**src/rtl/bounded_step_pkg.sv**
```systemverilog
// Shared mode constants and the range-clamp helper for bounded_step_counter.
package bounded_step_pkg;

  localparam int unsigned MODE_HOLD = 0;
  localparam int unsigned MODE_SAT  = 1;
  localparam int unsigned MODE_WRAP = 2;

  // Widest counter the clamp helper supports; callers zero-extend and truncate.
  localparam int unsigned CLAMP_W = 64;

  function automatic logic [CLAMP_W-1:0] clamp(input logic [CLAMP_W-1:0] value,
                                               input logic [CLAMP_W-1:0] lo,
                                               input logic [CLAMP_W-1:0] hi);
    if (value < lo)      return lo;
    else if (value > hi) return hi;
    else                 return value;
  endfunction

endpackage

```
**src/rtl/bounded_step_channel.sv**
```systemverilog
// One bounded up/down counter channel: range check, out-of-range policy, event flags.
// Optional sticky error bit when BOUNDED_STEP_STICKY_ERR_EN is defined.
module bounded_step_channel
  import bounded_step_pkg::*;
#(
  parameter int unsigned WIDTH = 8,
  parameter int unsigned MODE  = MODE_HOLD
) (
  input  logic             clk,
  input  logic             rst,
  input  logic [WIDTH-1:0] lo,
  input  logic [WIDTH-1:0] hi,
  input  logic             cfg_err,
  input  logic             load,
  input  logic [WIDTH-1:0] load_val,
  input  logic [WIDTH-1:0] step,
  input  logic             up,
  input  logic             dn,
  output logic [WIDTH-1:0] q,
  output logic             at_hi,
  output logic             at_lo,
  output logic             ovf,
  output logic             unf
`ifdef BOUNDED_STEP_STICKY_ERR_EN
  ,
  input  logic             err_clr,
  output logic             err_sticky
`endif
);

  localparam int unsigned XW = WIDTH + 1;

  logic [XW-1:0]    q_x, step_x, lo_x, hi_x;
  logic [XW-1:0]    sum, span, up_wrap, dn_wrap;
  logic             wrap_ok, dn_oor;
  logic [WIDTH-1:0] q_nxt;
  logic             ovf_nxt, unf_nxt;

  assign q_x    = XW'(q);
  assign step_x = XW'(step);
  assign lo_x   = XW'(lo);
  assign hi_x   = XW'(hi);

  assign at_hi = (q == hi);
  assign at_lo = (q == lo);

  // All range arithmetic is one bit wider than the counter so nothing wraps internally.
  always_comb begin
    q_nxt   = q;
    ovf_nxt = 1'b0;
    unf_nxt = 1'b0;
    sum     = q_x + step_x;
    span    = hi_x - lo_x + XW'(1);
    up_wrap = sum - span;
    dn_wrap = q_x + span - step_x;
    wrap_ok = (step_x <= hi_x - lo_x);
    dn_oor  = (step_x + lo_x) > q_x;
    if (!cfg_err) begin
      if (load) begin
        q_nxt = WIDTH'(clamp(CLAMP_W'(load_val), CLAMP_W'(lo), CLAMP_W'(hi)));
      end else if ((up ^ dn) && (step != '0)) begin
        if (up) begin
          if (sum <= hi_x) begin
            q_nxt = WIDTH'(sum);
          end else begin
            ovf_nxt = 1'b1;
            if (MODE == MODE_SAT)                  q_nxt = hi;
            else if (MODE == MODE_WRAP && wrap_ok) q_nxt = WIDTH'(up_wrap);
          end
        end else begin
          if (!dn_oor) begin
            q_nxt = WIDTH'(q_x - step_x);
          end else begin
            unf_nxt = 1'b1;
            if (MODE == MODE_SAT)                  q_nxt = lo;
            else if (MODE == MODE_WRAP && wrap_ok) q_nxt = WIDTH'(dn_wrap);
          end
        end
      end
    end
  end

  always_ff @(posedge clk) begin
    if (rst) begin
      q   <= lo;
      ovf <= 1'b0;
      unf <= 1'b0;
    end else begin
      q   <= q_nxt;
      ovf <= ovf_nxt;
      unf <= unf_nxt;
    end
  end

`ifdef BOUNDED_STEP_STICKY_ERR_EN
  // A new event on the same edge as a clear keeps the bit set.
  always_ff @(posedge clk) begin
    if (rst) err_sticky <= 1'b0;
    else     err_sticky <= (err_sticky & ~err_clr) | ovf_nxt | unf_nxt;
  end
`endif

endmodule

```
**src/rtl/bounded_step_counter.sv**
```systemverilog
// Multi-channel bounded up/down step counter with hold/saturate/wrap policy.
// Define BOUNDED_STEP_STICKY_ERR_EN to add err_clr / err_sticky.
module bounded_step_counter
  import bounded_step_pkg::*;
#(
  parameter int unsigned WIDTH    = 8,
  parameter int unsigned CHANNELS = 4,
  parameter int unsigned MODE     = MODE_HOLD
) (
  input  logic                      clk,
  input  logic                      rst,
  input  logic [WIDTH-1:0]          lo,
  input  logic [WIDTH-1:0]          hi,
  input  logic [CHANNELS-1:0]       load,
  input  logic [CHANNELS*WIDTH-1:0] load_val,
  input  logic [CHANNELS*WIDTH-1:0] step,
  input  logic [CHANNELS-1:0]       up,
  input  logic [CHANNELS-1:0]       dn,
  output logic [CHANNELS*WIDTH-1:0] q,
  output logic [CHANNELS-1:0]       at_hi,
  output logic [CHANNELS-1:0]       at_lo,
  output logic [CHANNELS-1:0]       ovf,
  output logic [CHANNELS-1:0]       unf,
  output logic                      cfg_err
`ifdef BOUNDED_STEP_STICKY_ERR_EN
  ,
  input  logic                      err_clr,
  output logic [CHANNELS-1:0]       err_sticky
`endif
);

  // Inverted bounds freeze every channel except for reset.
  assign cfg_err = (hi < lo);

  for (genvar i = 0; i < CHANNELS; i++) begin : g_ch
    bounded_step_channel #(
      .WIDTH (WIDTH),
      .MODE  (MODE)
    ) u_ch (
      .clk        (clk),
      .rst        (rst),
      .lo         (lo),
      .hi         (hi),
      .cfg_err    (cfg_err),
      .load       (load[i]),
      .load_val   (load_val[i*WIDTH +: WIDTH]),
      .step       (step[i*WIDTH +: WIDTH]),
      .up         (up[i]),
      .dn         (dn[i]),
      .q          (q[i*WIDTH +: WIDTH]),
      .at_hi      (at_hi[i]),
      .at_lo      (at_lo[i]),
      .ovf        (ovf[i]),
      .unf        (unf[i])
`ifdef BOUNDED_STEP_STICKY_ERR_EN
      ,
      .err_clr    (err_clr),
      .err_sticky (err_sticky[i])
`endif
    );
  end

endmodule

```
**config.mk**
```make
export PLATFORM = asap7
export DESIGN_NAME = bounded_step_counter
export DESIGN_NICKNAME = d
export VERILOG_FILES = /design/src/rtl/bounded_step_pkg.sv /design/src/rtl/bounded_step_channel.sv /design/src/rtl/bounded_step_counter.sv
export SDC_FILE = /design/constraint.sdc
export NUM_CORES = 1
export LEC_CHECK = 0
export ABC_CLOCK_PERIOD_IN_PS = 400
export BUFFER_PORTS_ARGS = -buffer_cell BUFx2_ASAP7_75t_R
export CELL_PAD_IN_SITES_DETAIL_PLACEMENT = 2
export CELL_PAD_IN_SITES_GLOBAL_PLACEMENT = 2
export CORE_UTILIZATION = 35
export CORNER = BC
export CTS_BUF_LIST = BUFx4_ASAP7_75t_R BUFx8_ASAP7_75t_R BUFx16f_ASAP7_75t_R
export CTS_CLUSTER_SIZE = 20
export DETAILED_ROUTE_END_ITERATION = 8
export HOLD_SLACK_MARGIN = 5.0
export PLACE_DENSITY = 0.84
export SETUP_SLACK_MARGIN = 15.0
export SLEW_MARGIN = 5
export SYNTH_ARGS = -nofsm -noshare
export SYNTH_HDL_FRONTEND = slang
export SYNTH_HIERARCHICAL = 1
export SYNTH_MINIMUM_KEEP_SIZE = 0
export SYNTH_SLANG_ARGS = --single-unit
export TNS_END_PERCENT = 30
```
**constraint.sdc**
```tcl
# times in ps, capacitances in fF
create_clock -name clk -period 400 [get_ports clk]
set_input_delay 80 -clock clk [delete_from_list [all_inputs] [get_ports clk]]
set_output_delay 80 -clock clk [all_outputs]
set_load 0.5 [all_outputs]
```
==> results of run 1 <==
## report_power, final
| group | switching [W] | total [W] | leakage, nW | internal [W] |
|---|---|---|---|---|
| combinational | 0.000751 | 0.00168 | 105 | 0.000928 |
| sequential | 0.000108 | 0.000326 | 6.15 | 0.000217 |
| clock | 0.0000517 | 0.0000819 | 0.381 | 0.0000302 |
| total | 0.000911 | 0.00209 | 111 | 0.00118 |
## synth_stat cells (all sizes together)
cell type,n,area share (%)
AND2,65,3.7
AND3,8,0.45
AND4,32,2.1
AND5,6,0.45
AO21,94,5.3
AO211,4,0.60
AO22,25,2.1
AO221,20,1.9
AO222,20,2.2
AO31,14,2.1
AO32,5,0.37
AOI21,16,1.2
AOI211,13,1.5
AOI22,25,2.3
AOI221,20,2.6
BUF,96,6.0
DFFHQN,40,7.5
FA,36,4.7
INV,216,6.5
MAJ,40,3.4
NAND2,53,3.0
NAND3,8,0.82
NOR2,25,1.4
OA21,32,2.1
OA211,84,6.3
OA22,30,2.8
OA222,5,0.56
OA31,5,0.70
OAI21,21,1.6
OAI22,12,1.1
OR2,36,2.0
OR3,12,0.67
OR4,4,0.26
OR5,4,0.30
XNOR2,74,7.7
XOR2,116,12
## logic make-up (layout without fill, tap and decap cells)
group	after synthesis	after routing
XOR/XNOR	190	190
AND/OR/NAND/NOR	253	253
flip-flops	40	40
AO/OA/AOI/OAI	445	445
adder cells (fa/ha/maj)	76	76
buffers and inverters	312	450
## path summary, 6_finish.rpt
kind / end / slack, ps / cells after the start
worst min-delay path: g_ch[3].u_ch/unf / 47 / 2
worst max register to register: g_ch[3].u_ch/q[6] / 28 / 17
worst min register to register: g_ch[1].u_ch/q[1] / 53 / 1
worst max-delay path: g_ch[3].u_ch/q[6] / 28 / 17
## layer usage
metal	up-vias	part of all wire [%]	track usage [%]
M7	-	0	0
M6	0	0.021	0
M5	3	2.8	2.24
M4	97	7.9	2.29
M3	599	49	22.4
M2	7627	40	24.9
M1	4816	-	-
## layout make-up
cell class              count  area [µm²]
clock buffers               5       0.510
well taps                 154        4.49
multi-input cells         964         125
inverters                 216        10.3
flip-flops and latches     40        11.7
fillers                  2776         267
repair buffers            229        18.8
## stage by stage
stage / power (W) / hold slack, ps
after global routing: 0.00217 / 44.0
after CTS: 0.00209 / 44.0
final: 0.00209 / 46.9
after detailed placement: 0.00201 / 54.3
after floorplan: 0.00177 / 47.8
after global placement: 0.00199 / 53.3
## placed cells by master, fill, tap and decap left out, drive strengths merged, types with 30 or more instances in the layout
cell | synthesis | routed
OA211 | 84 | 84
OA22 | 30 | 30
OR2 | 36 | 36
DFFHQN | 40 | 40
XOR2 | 116 | 116
XNOR2 | 74 | 74
NAND2 | 53 | 53
OA21 | 32 | 32
FA | 36 | 36
INV | 216 | 216
AO21 | 94 | 94
AND4 | 32 | 32
AND2 | 65 | 65
MAJ | 40 | 40
BUF | 96 | 234
## flip-flops by register name, summed over array words and instances (netlist names)
| signal | count |
|---|---|
| g_ch.u_ch/ovf | 4 |
| g_ch.u_ch/unf | 4 |
| g_ch.u_ch/q | 32 |
## timing repair
item | in CTS | in global routing
endpoints found under the setup margin | 0 | 2
setup buffers | 0 | 0
gates resized for setup | 0 | 1
==> impl_metrics.json, run 1 <==
{
  "path_delay_family": "adder cells",
  "drc": 0,
  "avgViaCountPerCell": 8.17,
  "min_from": "dn[3]",
  "vias": 13142,
  "grt_max_degree": 24,
  "yosys.area_share.xor_xnor_pct": 19.6,
  "critical-path-max-stage-delay_ps": 55,
  "critical_path.startpoint_type": "flop",
  "routedWlPerCell_um": 3.01,
  "cp_max_fo": 4,
  "syn-num-nets": 1446,
  "nNetsFinal": 1586,
  "status": "finished, final reports clean",
  "num_antenna_cells": 0,
  "tritoncts": "built",
  "dp_hpwl_mm": 3.98,
  "gp_congestion": 0.582,
  "portBuffers": 142,
  "core_area_um2": 438,
  "relSlewSlack_pct": 69.0,
  "drt_iter0_drc": 302,
  "start_util_pct": 35.7,
  "ys_warn_count": 36,
  "synth_compound_area_share_pct": 37.3,
  "tightest_slew_ps": 99.4,
  "place_ws_ps": -10.3,
  "drtAntennaViolNets": 0,
  "synthAdderAreaFrac_pct": 8.06,
  "crit_slowest_cell": "DFFHQNx1",
  "synth_comb_area_leader": "compound AO/OA/AOI/OAI gates",
  "place_area_um2": 171,
  "hold_class": "input pin to flop",
  "maxSlewViolCount": 0,
  "wl_mm": 4.84,
  "irDropWorstVdd_mv": 4.08,
  "overflow": 0,
  "clkTransAtPathRegs_ps": 17,
  "grt_pass1_vias": 12623,
  "postSynthAreaPerCell_um2": 0.119,
  "cp_cell_sequence": "INVx1 -> FAx1 -> INVx1 -> FAx1 -> INVx1 -> FAx1 -> INVx1 -> FAx1 -> INVx1 -> FAx1 -> FAx1 -> AND2x2 -> AOI211x1 -> AO31x2 -> AOI22x1 -> OA211x2 -> AO21x1",
  "fin_crit_ps": 372,
  "path_common_cell": "FAx1",
  "root_buffer": "BUFx4",
  "rsz0062_at_grt": "true",
  "clk_latency_ps": 45,
  "critPathCaptureType": "flop",
  "cap_violations": 0,
  "power.density_nw_per_um2": 12200,
  "reg2reg_from": "g_ch[3].u_ch/q[1]",
  "leakagePower_nw": 111,
  "arrival_ps": 418,
  "wl_m2_mm": 1.93,
  "yosysSeqAreaShare_pct": 7.46,
  "placedCellCount": 1603,
  "syn_inst": 1316,
  "rows": 77,
  "ys_types": 46,
  "postCtsHoldBufs": 0,
  "clock.fmax_ghz": 2.69,
  "die_h_um": 23.1,
  "crit_start": "g_ch[3].u_ch/q[1]",
  "tns_ps": 0,
  "cts_sinks": 40,
  "fin_cells": 1608,
  "cts.path.max_buffers": 2,
  "fin_crit_sh_pct": 92.9,
  "netlist_area_um2": 156,
  "post-route-util_pct": 39.1,
  "design_area_um2": 171,
  "fin_skew_ps": 0.569,
  "path_class": "flop to flop",
  "pin_count": 143,
  "htreeDepth": 2,
  "cts_buffers": 5,
  "synthSimpleGateAreaFrac_pct": 15.1,
  "grt_pass1_wl_mm": 7.16,
  "grt_usage_pct": 10.7,
  "path_buf_inv": 5,
  "die_x_um": 23.1,
  "dieArea_um2": 535,
  "setup_ws_ps": 28.3,
  "route.m3.wl_mm": 2.38,
  "drtPass1Iterations": 4,
  "finalHoldViolCount": 0,
  "route.m4.wl_um": 384,
  "required_ps": 446,
  "ys_ff_latch": 40,
  "area_growth_pct": 9.44,
  "drive_above_1_share_pct": 53.6,
  "setup-violations-final": 0
}
Power figures use the tool's default switching activity.
==> run 2, diff against run 1 <==
--- a/config.mk
+++ b/config.mk
@@ -9,6 +9,7 @@
 export BUFFER_PORTS_ARGS = -buffer_cell BUFx2_ASAP7_75t_R
 export CELL_PAD_IN_SITES_DETAIL_PLACEMENT = 2
 export CELL_PAD_IN_SITES_GLOBAL_PLACEMENT = 2
+export CORE_ASPECT_RATIO = 1.1
 export CORE_UTILIZATION = 35
 export CORNER = BC
 export CTS_BUF_LIST = BUFx4_ASAP7_75t_R BUFx8_ASAP7_75t_R BUFx16f_ASAP7_75t_R
==> impl_metrics.json, run 2 (synthesis gave the netlist of run 1 again) <==
{
  "status": "finished, final reports clean",
  "num_antenna_cells": 0,
  "tritoncts": "built",
  "cp_max_fo": 4,
  "power.density_nw_per_um2": 12400,
  "grt_pass1_wl_mm": 7.11,
  "finalHoldViolCount": 0,
  "area_growth_pct": 9.27,
  "portBuffers": 142,
  "rsz0062_at_grt": "false",
  "dieArea_um2": 535,
  "critical-path-max-stage-delay_ps": 55,
  "vias": 13121,
  "dp_hpwl_mm": 3.90,
  "overflow": 0,
  "arrival_ps": 402,
  "cts_resized": 0,
  "fillerInstances": 2744,
  "pwr-share-seq_pct": 14.3,
  "die_x_um": 22.2,
  "cts_buffers": 5,
  "rows": 81,
  "clk_latency_ps": 37,
  "pin_count": 143,
  "grt_pass1_vias": 12635,
  "core_area_um2": 439,
  "routedWlPerCell_um": 2.95,
  "fin_crit_ps": 366,
  "cp_cell_sequence": "INVx1 -> FAx1 -> INVx1 -> FAx1 -> INVx1 -> FAx1 -> INVx1 -> FAx1 -> INVx1 -> FAx1 -> FAx1 -> AND2x2 -> AOI211x1 -> AO31x2 -> AOI22x1 -> OA211x2 -> AO21x1",
  "cts.path.max_buffers": 2,
  "wl_mm": 4.75,
  "final_common_cell": "INVx1",
  "relSlewSlack_pct": 71.3,
  "total_power_w": 0.00211,
  "intPower_w": 0.00120,
  "required_ps": 436,
  "p_sw_w": 0.000909,
  "place_ws_ps": -3.25,
  "drc": 0,
  "clkTransAtPathRegs_ps": 12,
  "crit_slowest_cell": "DFFHQNx1",
  "setup_ws_ps": 33.8,
  "path_buf_inv": 5,
  "largest_register_ffs": 32,
  "start_util_pct": 35.6,
  "fin_crit_sh_pct": 91.5,
  "gp_congestion": 0.581,
  "largest-register": "g_ch.u_ch/q",
  "fin_skew_ps": 0.590,
  "critical_path.startpoint_type": "flop",
  "setup-violations-final": 0,
  "postCtsHoldBufs": 0,
  "cts_sinks": 40,
  "drtAntennaViolNets": 0,
  "nNetsFinal": 1579,
  "layout_common_cells": "INVx1, BUFx2, XOR2x2, AO21x1, OA211x2",
  "die_h_um": 24.2,
  "path_delay_family": "adder cells",
  "grt_usage_pct": 10.5,
  "switching_share_pct": 43.1,
  "path_common_cell": "FAx1",
  "path_class": "flop to flop",
  "power.share.clock_pct": 5.2,
  "multiInputGateArea_um2": 125,
  "avgViaCountPerCell": 8.15,
  "drive_above_1_share_pct": 53.4,
  "fin_cells": 1609,
  "root_buffer": "BUFx8",
  "critPathCaptureType": "flop",
  "placedCellCount": 1604,
  "maxSlewViolCount": 0,
  "leakagePower_nw": 111,
  "pwr-share-comb_pct": 80.5,
  "irDropWorstVdd_mv": 2.84,
  "design_area_um2": 171,
  "clock.fmax_ghz": 2.73,
  "place_area_um2": 170,
  "drtPass1Iterations": 4,
  "tightest_slew_ps": 91.7,
  "grt_max_degree": 24,
  "drt_iter0_drc": 370,
  "htreeDepth": 2,
  "ff_latch_area_um2": 11.7,
  "hold_class": "flop to flop",
  "cap_violations": 0,
  "top_regs": "g_ch.u_ch/q: 32 flops, g_ch.u_ch/ovf: 4 flops, g_ch.u_ch/unf: 4 flops",
  "postCtsSetupBuffers": 0
}
[run 2: power by group through the flow]
stage,Clock [W],Sequential [W],Combinational [W]
after floorplan,0,0.000247,0.00152
after global placement,0,0.000304,0.00168
after detailed placement,0,0.000306,0.00170
after CTS,0.000111,0.000302,0.00170
after global routing,0.000115,0.000306,0.00177
final,0.000110,0.000302,0.00170
[run 2: layer usage]
layer | routed length (µm) | part of all wire (%) | vias to the layer above | GRT usage (%)
M3 | 2470 | 52 | 609 | 23.1
M2 | 1790 | 38 | 7597 | 23.3
M6 | 0 | 0 | 2 | 0
M7 | 3 | 0.063 | - | 0
M5 | 172 | 3.6 | 4 | 2.71
M4 | 319 | 6.7 | 105 | 1.54
M1 | - | - | 4804 | -
[run 2: final cells by class]
class	count	area share, %
well taps	162	2.77
inverters	216	6.01
flip-flops and latches	40	6.83
clock buffers	5	0.512
repair buffers	222	10.5
multi-input cells	964	73.4
[run 2: path summary, 6_finish.rpt]
path	to	start	depth (start not counted)	slack, ps
worst min-delay path	g_ch[3].u_ch/q[1]	g_ch[3].u_ch/q[1]	1	51
worst min register to register	g_ch[3].u_ch/q[1]	g_ch[3].u_ch/q[1]	1	51
worst max register to register	g_ch[0].u_ch/q[6]	g_ch[0].u_ch/q[1]	17	34
worst max-delay path	g_ch[0].u_ch/q[6]	g_ch[0].u_ch/q[1]	17	34
[run 2: through the flow]
step	utilization [%]	hold WS, ps	TNS, ps
CTS	38.9	50.0	0
detailed placement	38.7	48.8	-9.60
global placement	38.7	48.1	0
global route	38.9	51.9	0
finish	38.9	50.7	0
floorplan	-	47.8	0
==> run 3, diff against run 2 <==
--- a/config.mk
+++ b/config.mk
@@ -9,7 +9,7 @@
 export BUFFER_PORTS_ARGS = -buffer_cell BUFx2_ASAP7_75t_R
 export CELL_PAD_IN_SITES_DETAIL_PLACEMENT = 2
 export CELL_PAD_IN_SITES_GLOBAL_PLACEMENT = 2
-export CORE_ASPECT_RATIO = 1.1
+export CORE_ASPECT_RATIO = 0.75
 export CORE_UTILIZATION = 35
 export CORNER = BC
 export CTS_BUF_LIST = BUFx4_ASAP7_75t_R BUFx8_ASAP7_75t_R BUFx16f_ASAP7_75t_R
==> impl_metrics.json, run 3 (synthesis gave the netlist of run 1 again) <==
{
  "wl_mm": 4.80,
  "r2r_slack_ps": 33,
  "fin_cells": 1596,
  "area_growth_pct": 9.78,
  "cts_resized": 0,
  "drtPass1Iterations": 4,
  "htreeDepth": 2,
  "hold_class": "input pin to flop",
  "rr_endpoint": "g_ch[1].u_ch/q[6]",
  "critical-path-max-stage-delay_ps": 52,
  "min_from": "dn[1]",
  "required_ps": 441,
  "tritoncts": "built",
  "portBuffers": 142,
  "cts_sinks": 40,
  "critPathCaptureType": "flop",
  "drt_iter0_drc": 281,
  "routedWlPerCell_um": 3.01,
  "grtUsagem3_pct": 21.3,
  "tns_ps": 0,
  "clk_latency_ps": 40,
  "dp_hpwl_mm": 3.95,
  "placedCellCount": 1588,
  "cts_buffers": 5,
  "grt_use_m2_pct": 24.7,
  "fillerInstances": 2742,
  "drtAntennaViolNets": 0,
  "root_buffer": "BUFx8",
  "clkTransAtPathRegs_ps": 18,
  "rows": 67,
  "m4_usage_pct": 2.78,
  "dieArea_um2": 536,
  "finalHoldViolCount": 0,
  "final_common_cell": "INVx1",
  "drive_above_1_share_pct": 53.8,
  "largest_register_ffs": 32,
  "ff_latch_area_um2": 11.7,
  "ff2ff_path_depth": 17,
  "grt_max_degree": 27,
  "gp_congestion": 0.579,
  "cp_max_fo": 3,
  "place_ws_ps": -7.67,
  "vias": 13254,
  "num_antenna_cells": 0,
  "arrival_ps": 408,
  "crit_slowest_cell": "DFFHQNx1",
  "overflow": 0,
  "die_x_um": 26.4,
  "reg2reg_from": "g_ch[1].u_ch/q[1]",
  "layout_common_cells": "INVx1, BUFx2, XOR2x2, AO21x1, OA211x2",
  "fin_crit_sh_pct": 91.9,
  "tightest_slew_ps": 87.2,
  "nNetsFinal": 1591,
  "largest-register": "g_ch.u_ch/q",
  "power.density_nw_per_um2": 12600,
  "setup-violations-final": 0,
  "die_h_um": 20.3,
  "drc": 0,
  "leakagePower_nw": 112,
  "start_util_pct": 35.5,
  "status": "finished, final reports clean",
  "hold_depth": 2,
  "avgViaCountPerCell": 8.30,
  "maxSlewViolCount": 0,
  "busiest_layer": "M2",
  "setup_ws_ps": 32.5,
  "path_common_cell": "FAx1",
  "fin_skew_ps": 3.66,
  "cp_cell_sequence": "INVx1 -> FAx1 -> INVx1 -> FAx1 -> INVx1 -> FAx1 -> INVx1 -> FAx1 -> INVx1 -> FAx1 -> FAx1 -> AND2x2 -> AOI211x1 -> AO31x2 -> AOI22x1 -> OA211x2 -> AO21x1",
  "grt_pass1_wl_mm": 7.10,
  "cts.path.max_buffers": 2,
  "clock.fmax_ghz": 2.72,
  "rsz0062_at_grt": "false",
  "path_delay_family": "adder cells",
  "multiInputGateArea_um2": 125,
  "cap_violations": 0,
  "postCtsHoldBufs": 0,
  "fin_crit_ps": 367,
  "grt_pass1_vias": 12570,
  "critical_path.startpoint_type": "flop",
  "path_buf_inv": 5,
  "relSlewSlack_pct": 72.8,
  "path_class": "flop to flop",
  "postCtsSetupBuffers": 0,
  "pin_count": 143,
  "core_area_um2": 441,
  "grt_usage_pct": 10.5,
  "min_to": "g_ch[1].u_ch/unf",
  "irDropWorstVdd_mv": 2.63,
  "top_regs": "g_ch.u_ch/q: 32 flops, g_ch.u_ch/ovf: 4 flops, g_ch.u_ch/unf: 4 flops"
}
[run 3: layer usage]
layer	vias up	wire, µm
M1	4826	-
M2	7571	1940
M3	738	2270
M4	119	444
M5	0	145
M6	0	0
M7	-	0
[run 3: through the flow]
step / hold slack, ps / util (%) / total power (W) / area (µm²)
after CTS: 52.9 / 39.0 / 0.00216 / 172
after detailed placement: 56.2 / 38.7 / 0.00201 / 170
after global routing: 52.7 / 39.0 / 0.00223 / 172
final: 52.4 / 39.0 / 0.00216 / 172
after global placement: 56.6 / 38.7 / 0.00198 / 170
after floorplan: 47.8 / - / 0.00177 / 157
[run 3: area by class of cell]
| type | instances | share of cell area (%) |
|---|---|---|
| sequential | 40 | 6.80 |
| clock inverter | 2 | 0.0765 |
| multi-input combinational | 964 | 73.0 |
| clock buffer | 6 | 0.697 |
| inverter | 216 | 5.98 |
| timing repair buffer | 234 | 11.2 |
| tap | 134 | 2.28 |
[run 3: how the worst max path moves through the flow]
| stage | from | slack, ps | to | cells past startpoint |
|---|---|---|---|---|
| after floorplan | step[24] | 5 | g_ch[3].u_ch/q[0] | 16 |
| after global placement | step[16] | 0.6 | g_ch[2].u_ch/q[0] | 16 |
| after detailed placement | step[16] | -8 | g_ch[2].u_ch/q[6] | 18 |
| after CTS | g_ch[1].u_ch/q[1] | 35 | g_ch[1].u_ch/q[6] | 17 |
| after global routing | g_ch[1].u_ch/q[1] | 20 | g_ch[1].u_ch/q[6] | 17 |
| final | g_ch[1].u_ch/q[1] | 33 | g_ch[1].u_ch/q[6] | 17 |
[run 3: power breakdown]
| part | internal [W] | switching, W | leakage [nW] |
|---|---|---|---|
| registers | 0.000217 | 0.000108 | 6.11 |
| logic | 0.000932 | 0.000752 | 105 |
| clock network | 0.0000813 | 0.0000669 | 1.17 |
[run 3: worst reg2reg max path: stages, from the launching register on]
cell      delay (ps)
DFFHQNx1          52
INVx1             21
FAx1              21
INVx1             12
FAx1              18
INVx1             13
FAx1              18
INVx1             13
FAx1              18
INVx1             13
FAx1              24
FAx1              35
AND2x2            20
AOI211x1          12
AO31x2            22
AOI22x1            8
OA211x2           29
AO21x1            17
